<file path="config.mk">
export PLATFORM = ihp-sg13g2
export DESIGN_NAME = twiddle_bank_loader
export DESIGN_NICKNAME = d
export VERILOG_FILES = /design/src/rtl/twiddle_pkg.sv /design/src/rtl/twiddle_sumdiff.sv /design/src/rtl/twiddle_bank_loader.sv
export SDC_FILE = /design/constraint.sdc
export NUM_CORES = 1
export LEC_CHECK = 0
export ABC_AREA = 1
export BUFFER_PORTS_ARGS = -buffer_cell sg13g2_buf_2
export CAP_MARGIN = 40
export CORE_ASPECT_RATIO = 1.4
export CORE_UTILIZATION = 39
export CTS_CLUSTER_SIZE = 6
export DETAILED_ROUTE_END_ITERATION = 8
export PLACE_DENSITY_LB_ADDON = 0.1
export SLEW_MARGIN = 30
export SYNTH_ARGS = -nofsm -noshare
export SYNTH_HDL_FRONTEND = slang
export SYNTH_SLANG_ARGS = --single-unit
export TNS_END_PERCENT = 20
</file>
<file path="constraint.sdc">
create_clock -name clk -period 1.05 [get_ports clk]
set_clock_uncertainty 0.05 [all_clocks]
set_input_delay 0.0525 -clock clk [delete_from_list [all_inputs] [get_ports clk]]
set_output_delay 0.0525 -clock clk [all_outputs]
set_load 0.1 [all_outputs]
</file>
<file path="src/rtl/twiddle_pkg.sv">
// Shared definitions for the twiddle bank loader: default width, W^0 constant,
// FSM state encoding and the flat-bus packing helper.
package twiddle_pkg;

  localparam int W_DEF = 8;

  typedef enum logic [1:0] {
    IDLE  = 2'd0,
    LOAD  = 2'd1,
    FLUSH = 2'd2,
    DONE  = 2'd3
  } state_t;

  // Largest positive Q1.(w-1) value, the closest representable stand-in for 1.0.
  function automatic int w0_coef(input int w);
    return (1 << (w - 1)) - 1;
  endfunction

  function automatic int pack_lsb(input int k, input int w);
    return k * w;
  endfunction

endpackage

</file>
<file path="src/rtl/twiddle_sumdiff.sv">
// Registered sign-extend and sum/difference stage: (cos, sin) -> (c, cos+sin, cos-sin).
module twiddle_sumdiff
  import twiddle_pkg::*;
#(
  parameter int W  = W_DEF,
  parameter int AW = 3
) (
  input  logic                 clk,
  input  logic                 rst_n,
  input  logic                 vld_p0,
  input  logic [AW-1:0]        addr_p0,
  input  logic signed [W-1:0]  cos_p0,
  input  logic signed [W-1:0]  sin_p0,
  output logic                 vld_p1,
  output logic [AW-1:0]        addr_p1,
  output logic signed [W-1:0]  c_p1,
  output logic signed [W:0]    cps_p1,
  output logic signed [W:0]    cms_p1
);

  logic signed [W:0] cos_x;
  logic signed [W:0] sin_x;

  assign cos_x = {cos_p0[W-1], cos_p0};
  assign sin_x = {sin_p0[W-1], sin_p0};

  // p0 -> p1: one extra bit means the sum and difference can never overflow
  always_ff @(posedge clk or negedge rst_n) begin
    if (!rst_n) vld_p1 <= 1'b0;
    else        vld_p1 <= vld_p0;
  end

  always_ff @(posedge clk) begin
    if (vld_p0) begin
      addr_p1 <= addr_p0;
      c_p1    <= cos_p0;
      cps_p1  <= cos_x + sin_x;
      cms_p1  <= cos_x - sin_x;
    end
  end

endmodule

</file>
<file path="src/rtl/twiddle_bank_loader.sv">
// Twiddle coefficient bank for one FFT stage, loaded from a (cos, sin) stream.
// Define TWIDDLE_DBUF_EN for active/shadow double buffering committed by swap.
module twiddle_bank_loader
  import twiddle_pkg::*;
#(
  parameter int N = 16,
  parameter int W = W_DEF
) (
  input  logic                     clk,
  input  logic                     rst_n,
  input  logic                     start,
  input  logic                     in_valid,
  output logic                     in_ready,
  input  logic signed [W-1:0]      cos_in,
  input  logic signed [W-1:0]      sin_in,
  input  logic                     swap,
  output logic [N/2*W-1:0]         c_out,
  output logic [N/2*(W+1)-1:0]     cps_out,
  output logic [N/2*(W+1)-1:0]     cms_out,
  output logic                     bank_valid,
  output logic                     busy
);

  localparam int HN = N / 2;
  localparam int AW = $clog2(HN);
  localparam logic [AW-1:0]       LAST = AW'(HN - 1);
  localparam logic signed [W-1:0] C0   = W'(w0_coef(W));
  localparam logic signed [W:0]   S0   = (W+1)'(w0_coef(W));

  state_t              state;
  logic [AW-1:0]       addr;
  logic                beat;
  logic                start_ok;
  logic                vld_p1;
  logic [AW-1:0]       addr_p1;
  logic signed [W-1:0] c_p1;
  logic signed [W:0]   cps_p1;
  logic signed [W:0]   cms_p1;

  logic signed [W-1:0] c_rd   [HN];
  logic signed [W:0]   cps_rd [HN];
  logic signed [W:0]   cms_rd [HN];

  assign beat = in_valid && in_ready;

  twiddle_sumdiff #(.W(W), .AW(AW)) u_sumdiff (
    .clk     (clk),
    .rst_n   (rst_n),
    .vld_p0  (beat),
    .addr_p0 (addr),
    .cos_p0  (cos_in),
    .sin_p0  (sin_in),
    .vld_p1  (vld_p1),
    .addr_p1 (addr_p1),
    .c_p1    (c_p1),
    .cps_p1  (cps_p1),
    .cms_p1  (cms_p1)
  );

`ifdef TWIDDLE_DBUF_EN
  logic sel;
  logic swap_pending;
  logic signed [W-1:0] c_bank   [2][HN];
  logic signed [W:0]   cps_bank [2][HN];
  logic signed [W:0]   cms_bank [2][HN];

  // A finished set must not be replaced by a new load until it has been swapped in.
  assign start_ok = start && !swap_pending;

  // p1 -> bank: loads always land in the shadow half
  always_ff @(posedge clk or negedge rst_n) begin
    if (!rst_n) begin
      for (int b = 0; b < 2; b++) begin
        for (int k = 0; k < HN; k++) begin
          c_bank[b][k]   <= '0;
          cps_bank[b][k] <= '0;
          cms_bank[b][k] <= '0;
        end
      end
    end else if (vld_p1) begin
      c_bank[~sel][addr_p1]   <= c_p1;
      cps_bank[~sel][addr_p1] <= cps_p1;
      cms_bank[~sel][addr_p1] <= cms_p1;
    end
  end

  always_comb begin
    for (int k = 0; k < HN; k++) begin
      c_rd[k]   = c_bank[sel][k];
      cps_rd[k] = cps_bank[sel][k];
      cms_rd[k] = cms_bank[sel][k];
    end
  end
`else
  logic signed [W-1:0] c_bank   [HN];
  logic signed [W:0]   cps_bank [HN];
  logic signed [W:0]   cms_bank [HN];
  logic                unused_swap;

  assign unused_swap = swap;
  assign start_ok    = start;

  // p1 -> bank: writes go straight to the visible bank
  always_ff @(posedge clk or negedge rst_n) begin
    if (!rst_n) begin
      for (int k = 0; k < HN; k++) begin
        c_bank[k]   <= '0;
        cps_bank[k] <= '0;
        cms_bank[k] <= '0;
      end
    end else if (vld_p1) begin
      c_bank[addr_p1]   <= c_p1;
      cps_bank[addr_p1] <= cps_p1;
      cms_bank[addr_p1] <= cms_p1;
    end
  end

  assign c_rd   = c_bank;
  assign cps_rd = cps_bank;
  assign cms_rd = cms_bank;
`endif

  always_ff @(posedge clk or negedge rst_n) begin
    if (!rst_n) begin
      state      <= IDLE;
      addr       <= AW'(1);
      in_ready   <= 1'b0;
      busy       <= 1'b0;
      bank_valid <= 1'b0;
`ifdef TWIDDLE_DBUF_EN
      sel          <= 1'b0;
      swap_pending <= 1'b0;
`endif
    end else begin
      case (state)
        IDLE, DONE: begin
          if (start_ok) begin
            state    <= LOAD;
            addr     <= AW'(1);
            in_ready <= 1'b1;
            busy     <= 1'b1;
`ifndef TWIDDLE_DBUF_EN
            bank_valid <= 1'b0;
`endif
          end
        end
        LOAD: begin
          if (beat) begin
            addr <= addr + AW'(1);
            if (addr == LAST) begin
              state    <= FLUSH;
              in_ready <= 1'b0;
            end
          end
        end
        FLUSH: begin
          // The last entry is written on this same edge by the p1 stage.
          state <= DONE;
          busy  <= 1'b0;
`ifdef TWIDDLE_DBUF_EN
          if (!bank_valid) begin
            sel        <= ~sel;
            bank_valid <= 1'b1;
          end else begin
            swap_pending <= 1'b1;
          end
`else
          bank_valid <= 1'b1;
`endif
        end
      endcase
`ifdef TWIDDLE_DBUF_EN
      if (swap && swap_pending) begin
        sel          <= ~sel;
        swap_pending <= 1'b0;
      end
`endif
    end
  end

  for (genvar k = 0; k < HN; k++) begin : g_pack
    if (k == 0) begin : g_w0
      assign c_out[pack_lsb(k, W) +: W]           = C0;
      assign cps_out[pack_lsb(k, W + 1) +: W + 1] = S0;
      assign cms_out[pack_lsb(k, W + 1) +: W + 1] = S0;
    end else begin : g_ent
      assign c_out[pack_lsb(k, W) +: W]           = c_rd[k];
      assign cps_out[pack_lsb(k, W + 1) +: W + 1] = cps_rd[k];
      assign cms_out[pack_lsb(k, W + 1) +: W + 1] = cms_rd[k];
    end
  end

endmodule

</file>
# Yosys cells after proc, flatten, opt, wreduce, memory -nomap -nowiden
# Cells that the tools add are included.
[totals]
ff_bits = 246
output_inout_bits = 211
elab_cells = 78
[op_classes]
n_addsub = 3
magnitude_cmp = 2
eq_ne = 7
muxes = 21
bitwise = 1
n_reduce_logical = 10
[ops]
columns = ["op", "count"]
rows = [
  ["$bwmux W72", 2],
  ["$bwmux W64", 1],
  ["$demux W9 S3", 1],
  ["$demux W8 S3", 1],
  ["$add A8 B8 Y9", 1],
  ["$mux W9", 1],
  ["$sub A8 B8 Y9", 1],
  ["$mux W8", 1],
  ["$mux W2", 3],
  ["$mux W3", 2],
  ["$pmux W1 S2", 3],
  ["$pmux W2 S3", 1],
  ["$pmux W3 S2", 1],
  ["$reduce_and A3 Y1", 2],
  ["$eq A2 B2 Y1 const B", 2],
  ["$ge A4 B4 Y1 const B", 1],
  ["$lt A4 B1 Y1 const B", 1],
  ["$mux W1", 4],
  ["$ne A2 B2 Y1 const B", 2],
  ["$not A3 Y4", 1],
  ["$reduce_and A4 Y1", 1],
  ["$reduce_bool A2 Y1", 2],
  ["$add A3 B1 Y3 const B", 1],
  ["$eq A3 B3 Y1 const B", 1],
  ["other kinds (6)", 7],
]

# Logic depth before layout (Yosys ltp)
# Gate-level depths: netlist of the first run.
[logic_depth]
ltp_word = 6
depth_mapped = 17
mapped_depth_nobuf = 17

# Hierarchy
# A second synthesis of the first run with hierarchy kept.
[hier_totals]
cells_unflattened = 869
hier_area_um2 = 16783.1
[modules_own_cells]
columns = ["mod", "n_inst", "cells_each", "area_per_inst_um2"]
rows = [
  ["twiddle_bank_loader", 1, 707, 14047.1],
  ["twiddle_sumdiff", 1, 162, 2736.0],
]

# Least setup slack after synthesis of the first run
# Ideal clock, no wire load.
[synth_path]
path_type = "register -> register"
start = "register in_ready"
end = "register in_ready"
setup_time_ns = 0.123
arrival_time_ns = 1.181
required_ns = 0.877
slack_ns = -0.304
path_stages_with_launch = 9
n_path_buf = 1
synth_period_minus_slack_ns = 1.354
cell_sequence = "dfrbpq_1 nand2_1 buf_1 nor2_1 inv_1 nor4_1 nor2b_1 nor2_1 o21ai_1"
[synth_via]
elab_chain_cells = 3
[synth_lines]
columns = ["element", "line_no", "source"]
rows = [
  ["from (decl)", "twiddle_bank_loader.sv:13", "output logic in_ready,"],
  ["from (signal assigned)", "twiddle_bank_loader.sv:127", "in_ready <= 1'b0;"],
  ["from (signal assigned)", "twiddle_bank_loader.sv:140", "in_ready <= 1'b1;"],
  ["from (signal assigned)", "twiddle_bank_loader.sv:152", "in_ready <= 1'b0;"],
  ["$logic_and A1 B1 Y1", "twiddle_bank_loader.sv:44", "assign beat = in_valid && in_ready;"],
  ["$ne A2 B1 Y1 (no line)", "--", ""],
  ["$reduce_and A4 Y1 (no line)", "--", ""],
]
# Every way passes these cells.
# A chain may end at the register's enable or synchronous reset.

# Final worst setup path of the first run
[layout_path]
start = "input port cos_in[4]"
end = "register u_sumdiff.cps_p1[7]"
[layout_via]
elab_chain_cells = 1
[layout_lines]
columns = ["element", "line_no", "source"]
rows = [
  ["from (decl)", "twiddle_bank_loader.sv:14", "input logic signed [W-1:0] cos_in,"],
  ["$add A8 B8 Y9", "twiddle_sumdiff.sv:37", "cps_p1 <= cos_x + sin_x;"],
  ["to (signal assigned)", "twiddle_sumdiff.sv:37", ""],
  ["to (decl)", "twiddle_sumdiff.sv:17", "output logic signed [W:0] cps_p1,"],
]
# Every way passes these cells.

==> results of run 1 <==
==> power by group through the flow <==
stage	clock network, uW	logic, uW	registers, uW
final	8880	17600	17300
after detailed placement	0	17700	17400
after global routing	9270	18500	17600
after CTS	8970	17700	17400
after global placement	0	17600	17400
after floorplan	0	3380	27300
==> cell families (layout without fill, tap and decap cells) <==
group           Yosys count  after routing  synth area share
other cells               2             54          0.000932
flops                   212            212             0.667
simple gates            273            273             0.135
xor+xnor                 17             17            0.0158
buf+inv                 131            468            0.0553
compound gates          216            216             0.126
==> metrics by stage <==
step,cell area (um2),power (uW)
finish,21000,43800
global route,21000,45400
CTS,20900,44100
detailed placement,18600,35100
global placement,18600,35000
floorplan,16000,30700
==> synthesized netlist by cell type <==
cell / instances
nand2_2: 20
nor2b_2: 2
dfrbpq_1: 212
inv_1: 50
nor4_1: 1
a22oi_1: 1
nand2_1: 179
xor2_1: 5
nor2_1: 52
nor2b_1: 3
a21oi_1: 48
nor2_2: 3
buf_2: 1
xnor2_1: 12
nand2b_1: 8
tiehi: 1
o21ai_1: 166
a21o_1: 1
nand3_1: 5
buf_1: 80
tielo: 1
==> cell type report <==
class | count | area (um2) | share of cell area
Sequential cell | 212 | 10400 | 0.495
Multi-Input combinational cell | 506 | 4380 | 0.209
Timing Repair Buffer | 365 | 3470 | 0.166
Clock buffer | 52 | 2050 | 0.0977
Tie cell | 54 | 392 | 0.0187
Inverter | 50 | 278 | 0.0132
Clock inverter | 1 | 10.9 | 0.000519
==> state kept, by name (all words and copies together), names as in the netlist <==
name	count
bank_valid	1
in_ready	1
c_out	56
u_sumdiff.cps_p1	8
u_sumdiff.c_p1	8
u_sumdiff.vld_p1	1
addr	3
cps_out	63
cms_out	56
state	2
busy	1
u_sumdiff.cms_p1	9
u_sumdiff.addr_p1	3
==> worst min path at each step <==
stage	end	cells past startpoint	slack, ps
final	u_sumdiff.c_p1[1]$_DFFE_PP_	4	20
after detailed placement	u_sumdiff.c_p1[4]$_DFFE_PP_	3	220
after CTS	u_sumdiff.c_p1[1]$_DFFE_PP_	4	20
after floorplan	addr[0]$_DFFE_PN1P_	0	100
after global placement	u_sumdiff.c_p1[4]$_DFFE_PP_	3	220
after global routing	u_sumdiff.c_p1[1]$_DFFE_PP_	4	20
==> what timing repair did <==
item / 4_1_cts / 5_1_grt
hold buffers: 8 / 0
setup endpoints to repair: 22 / 127
pin swaps: 0 / 1
hold endpoints to repair: 8 / 0
setup buffers: 2 / 1
resized for setup: 3 / 31
==> metal layers <==
metal | track usage | part of all wire
Metal3 | 0.142 | 0.47
Metal4 | 0 | 0.0036
Metal5 | 0 | 0
Metal2 | 0.202 | 0.53
==> cell usage in the layout (no fill, tap or decap) <==
cell / count
buf_16: 40
dfrbpq_1: 210
nand3_1: 5
inv_1: 47
nor2_1: 45
xnor2_1: 12
nor4_2: 1
buf_4: 16
a22oi_1: 1
inv_4: 1
dlygate4sd3_1: 8
buf_8: 21
xor2_1: 5
tielo: 5
nor2b_1: 2
o21ai_1: 166
nand2b_1: 7
a21o_1: 1
nand2_1: 175
dfrbpq_2: 2
nand2b_2: 1
nor2_2: 10
nand2_2: 24
a21oi_1: 48
inv_2: 3
nor2b_2: 3
buf_2: 241
tiehi: 49
buf_1: 91
==> critical path: cells and delay by family <==
family | cells | cell delay, ps
xor+xnor | 1 | 110
buf+inv | 3 | 560
simple gates | 9 | 440
==> flow_summary.ini, run 1 <==
[logic_synthesis]
syn_inst = 851
ys_types = 21
yosysSeqAreaShare = 0.667
synth.area.top_cells = dfrbpq_1 67%, o21ai_1 9.7%, nand2_1 8.3%, buf_1 3.7%, a21oi_1 2.8%
ys_warn_count = 1
ys_ff_latch = 212
synth_area_um2 = 15600
synth_top_area_frac = 0.667
syn_area_per_cell_um2 = 18.3
yosysTopAreaCell = dfrbpq_1

[finish]
n_antenna_cell = 0
nets = 1255
final_core_util = 0.531
drive_gt1_frac = 0.293
area_growth_pct = 34.6
final_cells = 1240
fillers = 2210

[outcome]
status = complete, no violations

[clock_tree]
clockBufferDepth = 3
clkSlewWorstSetupHoldPaths_ps = 20
clock_latency_ps = 300
htree_levels = 3
cts_num_sinks = 212
clock-root-buffer = buf_8
cts_buffers = 45
cts_tree = built

[floorplan]
die_h_um = 272
taps = 0
io_pins = 232
initial_core_util = 0.395
core_um2 = 39500
num_rows = 62
floorplan.die_area_um2 = 55400
die-width_um = 204

[pwr]
ir_worst_vdd_mv = 44.0
pwr_density_cell_nw_per_um2 = 2090
p_sw_uw = 18500
seq_power_share = 0.396
leakage_uw = 1.31
pwr-share-comb = 0.402
p_int_uw = 25300
p_sw_frac = 0.422
p_clk_frac = 0.203

[grt]
grt-ovfl-total = 0
antenna_found_initial = 0
grt_pass1_vias = 6996
track_usage = 0.0844
grt_first_pass_wirelength_um = 52200
grt_max_degree = 9

[sta]
setup-tns-final_ps = 0
tightest_slew_ps = 285
finalHoldViolations = 0
slew_violations = 0
drv_fanout = 0
fin_crit_ps = 1030
fmax_mhz = 974
setup_ws_ps = 22.8
slew_headroom = 0.887
setup_viol = 0
whs_ps = 24.1
rsz0062_at_grt = true
final.period_utilization = 0.978

[min_path]
min_from = cos_in[1]
hp-class = in2reg

[detailed_routing]
first_pass_iters = 4
ant_nets = 0
wl_per_cell_um = 28.9
wl_metal3_um = 16800
drt-total-wl_um = 35800
wl_metal4_um = 129
drtIter0Drc = 249
dr_total_vias = 6764
wl_metal2_um = 18900
drc = 0
via_per_inst = 5.45

[critical_path]
r2r-start = state[1]$_DFFE_PN0P_
critPathCapture = u_sumdiff.cps_p1[7]$_DFFE_PP_
crit_type = in2reg
endpoint_kind = flip-flop
worstPathCellList = dlygate4sd3_1 -> buf_2 -> xor2_1 -> buf_2 -> nand2_2 -> nand2_2 -> nand2_2 -> nand2_2 -> nand2_2 -> nand3_1 -> nand2_2 -> nor2_2 -> nor2_2
crit_path_max_fanout = 4
cpMaxStageDelayCell = dlygate4sd3_1
crit_start = cos_in[4]
worst_path_largest_cell_delay_ps = 360
arrival_ps = 1150
start_kind = primary input
r2r_slack_ps = 70
cp.required_ps = 1180
reg2reg_to = addr[1]$_DFFE_PN0P_
crit_top_cell = nand2_2
reg2regPathDepth = 9

[placement]
dp_cells = 1176
io_buffers = 204
hpwlAfterDp_um = 27300
dpl_worst_slack_ps = -91.8
finalWeightedCongestion = 0.528

[job]
drv_cap = 0
Power figures use the tool's default switching activity.
==> inputs of run 2 (changes only) <==
--- a/config.mk
+++ b/config.mk
@@ -5,7 +5,6 @@
 export SDC_FILE = /design/constraint.sdc
 export NUM_CORES = 1
 export LEC_CHECK = 0
-export ABC_AREA = 1
 export BUFFER_PORTS_ARGS = -buffer_cell sg13g2_buf_2
 export CAP_MARGIN = 40
 export CORE_ASPECT_RATIO = 1.4
==> run 2 against run 1 <==
Final area grew 4.4%. Clock-buffer cell count is the same. Worst setup slack lost 15 ps. Power shrank 49%. Flip-flop and latch count is the same. Routed wire length shrank 1.5%. Combinational power shrank 91%. Worst hold slack lost 5.5 ps. Via count shrank 11%. Global-route usage shrank 0.48 points. Critical path type is now reg2reg. Largest cell class unchanged.
==> flow_summary.ini, run 2 <==
[outcome]
status = complete, no violations

[clock_tree]
clock-root-buffer = buf_8
cts_num_sinks = 212
clockBufferDepth = 3
clkSlewWorstSetupHoldPaths_ps = 20
htree_levels = 3
cts_buffers = 45
cts_tree = built
clock_latency_ps = 300

[logic_synthesis]
synth.top_cells.by_count = 212 x dfrbpq_1, 181 x mux2_1, 84 x buf_1
synth_top_area_frac = 0.637
syn_area_per_cell_um2 = 24.0
yosysSeqAreaShare = 0.637
synthSimpleGateAreaFrac = 0.0498
synth.most_common_cell = dfrbpq_1
synth_compound_area_frac = 0.0374
ys_warn_count = 1
synth.area.top_cells = dfrbpq_1 64%, mux2_1 20%, buf_1 3.7%, nand2_1 1.7%, o21ai_1 1.7%
synthMuxAreaShare = 0.203
ys_types = 32
synth_area_um2 = 16300
yosysTopAreaCell = dfrbpq_1
dominantRegCellSynth = dfrbpq_1
synthXorXnorAreaFrac = 0.0169
syn_inst = 680
synth_comb_area_leader = multiplexers
ys_ff_latch = 212

[critical_path]
crit_start = u_sumdiff.addr_p1[2]$_DFFE_PP_
reg2reg_to = c_out[22]$_DFFE_PN0P_
cp.required_ps = 1180
start_kind = flip-flop
r2r_slack_ps = 8
reg2regPathDepth = 7
endpoint_kind = flip-flop
crit_path_max_fanout = 5
crit_type = reg2reg
arrival_ps = 1170
critPathCapture = c_out[22]$_DFFE_PN0P_
r2r-start = u_sumdiff.addr_p1[2]$_DFFE_PP_

[placement]
io_buffers = 204
dpl_worst_slack_ps = -232
finalWeightedCongestion = 0.566
hpwlAfterDp_um = 27400

[detailed_routing]
wl_per_cell_um = 33.7
wl_metal2_um = 18000
dr_total_vias = 6028
drtIter0Drc = 248
via_per_inst = 5.75
wl_metal3_um = 16900
wl_metal4_um = 442
routed.top_layer = Metal4
ant_nets = 0
drt-total-wl_um = 35300
drc = 0
first_pass_iters = 4

[grt]
grt-ovfl-total = 0
grt_first_pass_wirelength_um = 51500
track_usage = 0.0796
grt_max_degree = 9
antenna_found_initial = 0
grt_pass1_vias = 6569

[pwr]
ir_worst_vdd_mv = 15.3
pwr_density_cell_nw_per_um2 = 1020
leakage_uw = 1.38

[sta]
slew_headroom = 0.897
fmax_mhz = 960
whs_ps = 18.6
slew_violations = 0
rsz0062_at_grt = true
fin_crit_ps = 1040
setup_ws_ps = 7.91
setup_viol = 0
setup-tns-final_ps = 0
tightest_slew_ps = 259
drv_fanout = 0
final.period_utilization = 0.992
finalHoldViolations = 0

[finish]
layout_commonest_cell = buf_2
nets = 1063
n_antenna_cell = 0
area_growth_pct = 34.4
layout_common_cells = 232 x buf_2, 208 x dfrbpq_1, 181 x mux2_1
final_core_util = 0.534
largest_reg_flops = 63
drive_gt1_frac = 0.327

[floorplan]
io_pins = 232
die-width_um = 208
initial_core_util = 0.397
floorplan.die_area_um2 = 57500
num_rows = 63
core_um2 = 41000
die_h_um = 277
taps = 0

[job]
drv_cap = 0

[min_path]
hp-class = in2reg
## run 2: cell types whose count changed after synthesis, sizes merged, moves of 5 or more
| cell | change |
|---|---|
| mux2 | +182 |
| a21o | +5 |
| nor2 | -43 |
| nand2 | -160 |
| nor2b | +5 |
| o21ai | -135 |
| a21oi | -34 |
| a221oi | +6 |
| nor3 | +11 |
| buf | +16 |
| inv | -38 |
## run 2: cells by family (layout without fill, tap and decap cells)
| logic type | after synthesis | in the layout |
|---|---|---|
| AOI/OAI and AO/OA | 60 | 60 |
| xor gates and xnor gates | 19 | 19 |
| buffers and inverters | 109 | 425 |
| DFF | 212 | 212 |
| muxes | 182 | 182 |
| other | 2 | 54 |
| and+or+nand+nor | 96 | 96 |
## run 2: critical path, stage by stage, from the launching register on
cell      delay [ps]
dfrbpq_2         200
inv_2             70
buf_8             80
nand3_1          110
buf_4            120
buf_16            80
buf_1             70
mux2_1           130
## run 2: repair_timing
item,4_1_cts,5_1_grt
gates resized for setup,8,38
endpoints found under the setup margin,151,160
setup buffers,3,18
endpoints found under the hold margin,17,0
pin swaps,4,5
hold buffers,11,0
## run 2: metal layers
metal,global-route usage,vias up
Metal5,0,-
Metal1,-,3148
Metal3,0.135,66
Metal2,0.186,2814
Metal4,0.000676,0
## run 2: how the worst min path moves through the flow
stage	end	start	slack, ps	cells after the start
floorplan	addr[0]$_DFFE_PN1P_	rst_n	100	0
global placement	in_ready$_DFFE_PN0P_	start	220	3
detailed placement	in_ready$_DFFE_PN0P_	start	220	3
CTS	u_sumdiff.cps_p1[1]$_DFFE_PP_	sin_in[0]	0.2	4
global route	u_sumdiff.cps_p1[1]$_DFFE_PP_	sin_in[0]	20	4
finish	u_sumdiff.cps_p1[1]$_DFFE_PP_	sin_in[0]	20	4
## run 2: cell type report
cell class | instances | area, um2
Sequential cell | 212 | 10400
Clock buffer | 52 | 2050
Multi-Input combinational cell | 357 | 5040
Tie cell | 54 | 392
Timing Repair Buffer | 360 | 3950
Fill cell | 2176 | 19100
Clock inverter | 1 | 10.9
Inverter | 12 | 68.9
## run 2: stage by stage
stage	cell area (um2)	cells	total power, uW
after floorplan	16700	732	13000
after detailed placement	19100	964	13500
after global routing	21900	1048	22900
after global placement	19100	964	13500
final	21900	1048	22400
after CTS	21400	1031	22400
## run 2: report_power, final
group	internal (uW)	total (uW)	switching, uW
clock	6170	8860	2690
combinational	451	1610	1160
sequential	11500	11900	411
==> inputs of run 3 (changes only) <==
--- a/config.mk
+++ b/config.mk
@@ -5,7 +5,7 @@
 export SDC_FILE = /design/constraint.sdc
 export NUM_CORES = 1
 export LEC_CHECK = 0
-export BUFFER_PORTS_ARGS = -buffer_cell sg13g2_buf_2
+export BUFFER_PORTS_ARGS = -buffer_cell sg13g2_buf_4
 export CAP_MARGIN = 40
 export CORE_ASPECT_RATIO = 1.4
 export CORE_UTILIZATION = 39
==> run 3 against run 2 <==
The run now ends with negative setup slack unresolved. Routed wire length is 1.9% higher. Combinational power is 6% higher. Die area stayed put. Maximum frequency is 1.1% lower. Clock-buffer cell count stayed put. Cell count is 0.19% higher. Clock power hardly changed. Worst setup slack worse by 12 ps. Global-route usage is 0.24 points higher. First-iteration DRC count is 15% higher.
==> flow_summary.ini, run 3 (synthesis results as in run 2) <==
[critical_path]
r2r_slack_ps = -4
r2r-start = u_sumdiff.vld_p1$_DFF_PN0_
endpoint_kind = flip-flop
worstPathCellList = nor2b_2 -> nand3_1 -> buf_2 -> buf_8 -> buf_2 -> mux2_1
crit_type = reg2reg
reg2reg_to = cps_out[44]$_DFFE_PN0P_
reg2regPathDepth = 6
worst_path_largest_cell_delay_ps = 200
cpMaxStageDelayCell = dfrbpq_2
start_kind = flip-flop
crit_buf_inv = 3
crit_path_max_fanout = 4
cp.required_ps = 1180
crit_top_cell = buf_2
path_delay_family = buffers and inverters
arrival_ps = 1180

[detailed_routing]
via_per_inst = 5.76
dr_total_vias = 6044
drc = 0
wl_per_cell_um = 34.2
drt-total-wl_um = 35900
first_pass_iters = 4
ant_nets = 0
drtIter0Drc = 285

[job]
drv_cap = 0

[floorplan]
die-width_um = 208
num_rows = 63
floorplan.die_area_um2 = 57500
die_h_um = 277
io_pins = 232
initial_core_util = 0.397
taps = 0
core_um2 = 41000

[clock_tree]
clock-root-buffer = buf_8
htree_levels = 3
cts_num_sinks = 212
clkSlewWorstSetupHoldPaths_ps = 20
clock_latency_ps = 300
cts_buffers = 45
clockBufferDepth = 3
cts_tree = built

[grt]
grt_busiest_layer = Metal2
use_metal2 = 0.186
grt_pass1_vias = 6829
metal3_usage = 0.144
antenna_found_initial = 0
grtUsagemetal4 = 0.00143
track_usage = 0.0820
grt_first_pass_wirelength_um = 53400
grt-ovfl-total = 0
grt_max_degree = 9

[finish]
register_area_um2 = 10400
largest_reg_flops = 63
fillers = 2032
layout_commonest_cell = buf_4
area_growth_pct = 41.9
nets = 1065
multi_input_area_um2 = 5040
fin_area_um2 = 23100
layout_common_cells = 210 x buf_4, 208 x dfrbpq_1, 181 x mux2_1
final_core_util = 0.564
drive_gt1_frac = 0.336
n_antenna_cell = 0

[pwr]
ir_worst_vdd_mv = 9.71
pwr_density_cell_nw_per_um2 = 971
leakage_uw = 1.35

[min_path]
hp-class = in2reg
min_from = sin_in[2]
hold_path_end = u_sumdiff.cps_p1[3]$_DFFE_PP_
hold_path_depth = 4

[sta]
setup_ws_ps = -3.64
fmax_mhz = 949
setup-tns-final_ps = -7.29
setup_viol = 3
rsz0062_at_grt = true
finalHoldViolations = 0
drv_fanout = 0
final.period_utilization = 1.00
slew_headroom = 0.892
fin_crit_ps = 1050
tightest_slew_ps = 271
slew_violations = 0

[placement]
finalWeightedCongestion = 0.565
io_buffers = 204
hpwlAfterDp_um = 27500
postPlaceCellArea_um2 = 20200

[outcome]
status = finished, violations left
violations = negative setup slack
## run 3: cell types whose count changed in the layout (fill, tap and decap cells not counted), sizes merged
| cell | previous run | this run |
|---|---|---|
| dlygate4sd2 | 0 | 1 |
| dlygate4sd3 | 11 | 12 |
## run 3: worst max path at each step
stage / startpoint / to / slack [ps] / cells after the start
6_report: u_sumdiff.vld_p1$_DFF_PN0_ / cps_out[44]$_DFFE_PN0P_ / -4 / 6
5_1_grt: u_sumdiff.addr_p1[0]$_DFFE_PP_ / cps_out[29]$_DFFE_PN0P_ / -60 / 5
4_1_cts: u_sumdiff.vld_p1$_DFF_PN0_ / cms_out[15]$_DFFE_PN0P_ / 1 / 5
3_5_place_dp: sin_in[1] / u_sumdiff.cms_p1[7]$_DFFE_PP_ / -190 / 9
3_3_place_gp: cos_in[1] / u_sumdiff.cps_p1[7]$_DFFE_PP_ / -170 / 9
2_1_floorplan: cos_in[1] / u_sumdiff.cps_p1[8]$_DFFE_PP_ / -110 / 8
## run 3: per-stage QoR
step,setup WS (ps),cells,power [uW],hold slack (ps)
2_1_floorplan,-112,732,13000,99.5
3_3_place_gp,-175,963,13600,199
3_5_place_dp,-194,963,13600,205
4_1_cts,1.12,1042,22500,0.404
5_1_grt,-57.6,1050,23000,18.6
6_report,-3.64,1050,22500,27.3
## run 3: timing repair
| action | 4_1_cts | 5_1_grt |
|---|---|---|
| setup buffers | 13 | 9 |
| hold endpoints to repair | 18 | 0 |
| pin swaps | 6 | 7 |
| hold buffers | 13 | 0 |
| resized for setup | 17 | 44 |
| setup endpoints to repair | 136 | 151 |
## run 3: report_power, final
group          switching (uW)  total, uW  internal (uW)
clock                    2660       8830           6170
combinational            1170       1710            539
sequential                433      11900          11500
## run 3: cell type report
class | instances | share of cell area
inverter | 12 | 0.00322
clock inverter | 1 | 0.000471
timing repair buffer | 362 | 0.224
tie | 54 | 0.0169
multi-input combinational | 357 | 0.218
sequential | 212 | 0.449
clock buffer | 52 | 0.0886
## run 3: metal layers
layer | share of wire | routed length (um) | vias up
Metal1 | - | - | 3144
Metal3 | 0.49 | 17500 | 55
Metal2 | 0.50 | 17900 | 2845
Metal5 | 0 | 0 | -
Metal4 | 0.015 | 529 | 0
## run 3: worst register-to-register path: stages (launching register included)
cell and delay (ps):
dfrbpq_2 200, nor2b_2 140, nand3_1 120, buf_2 110, buf_8 90, buf_2 90, mux2_1 130
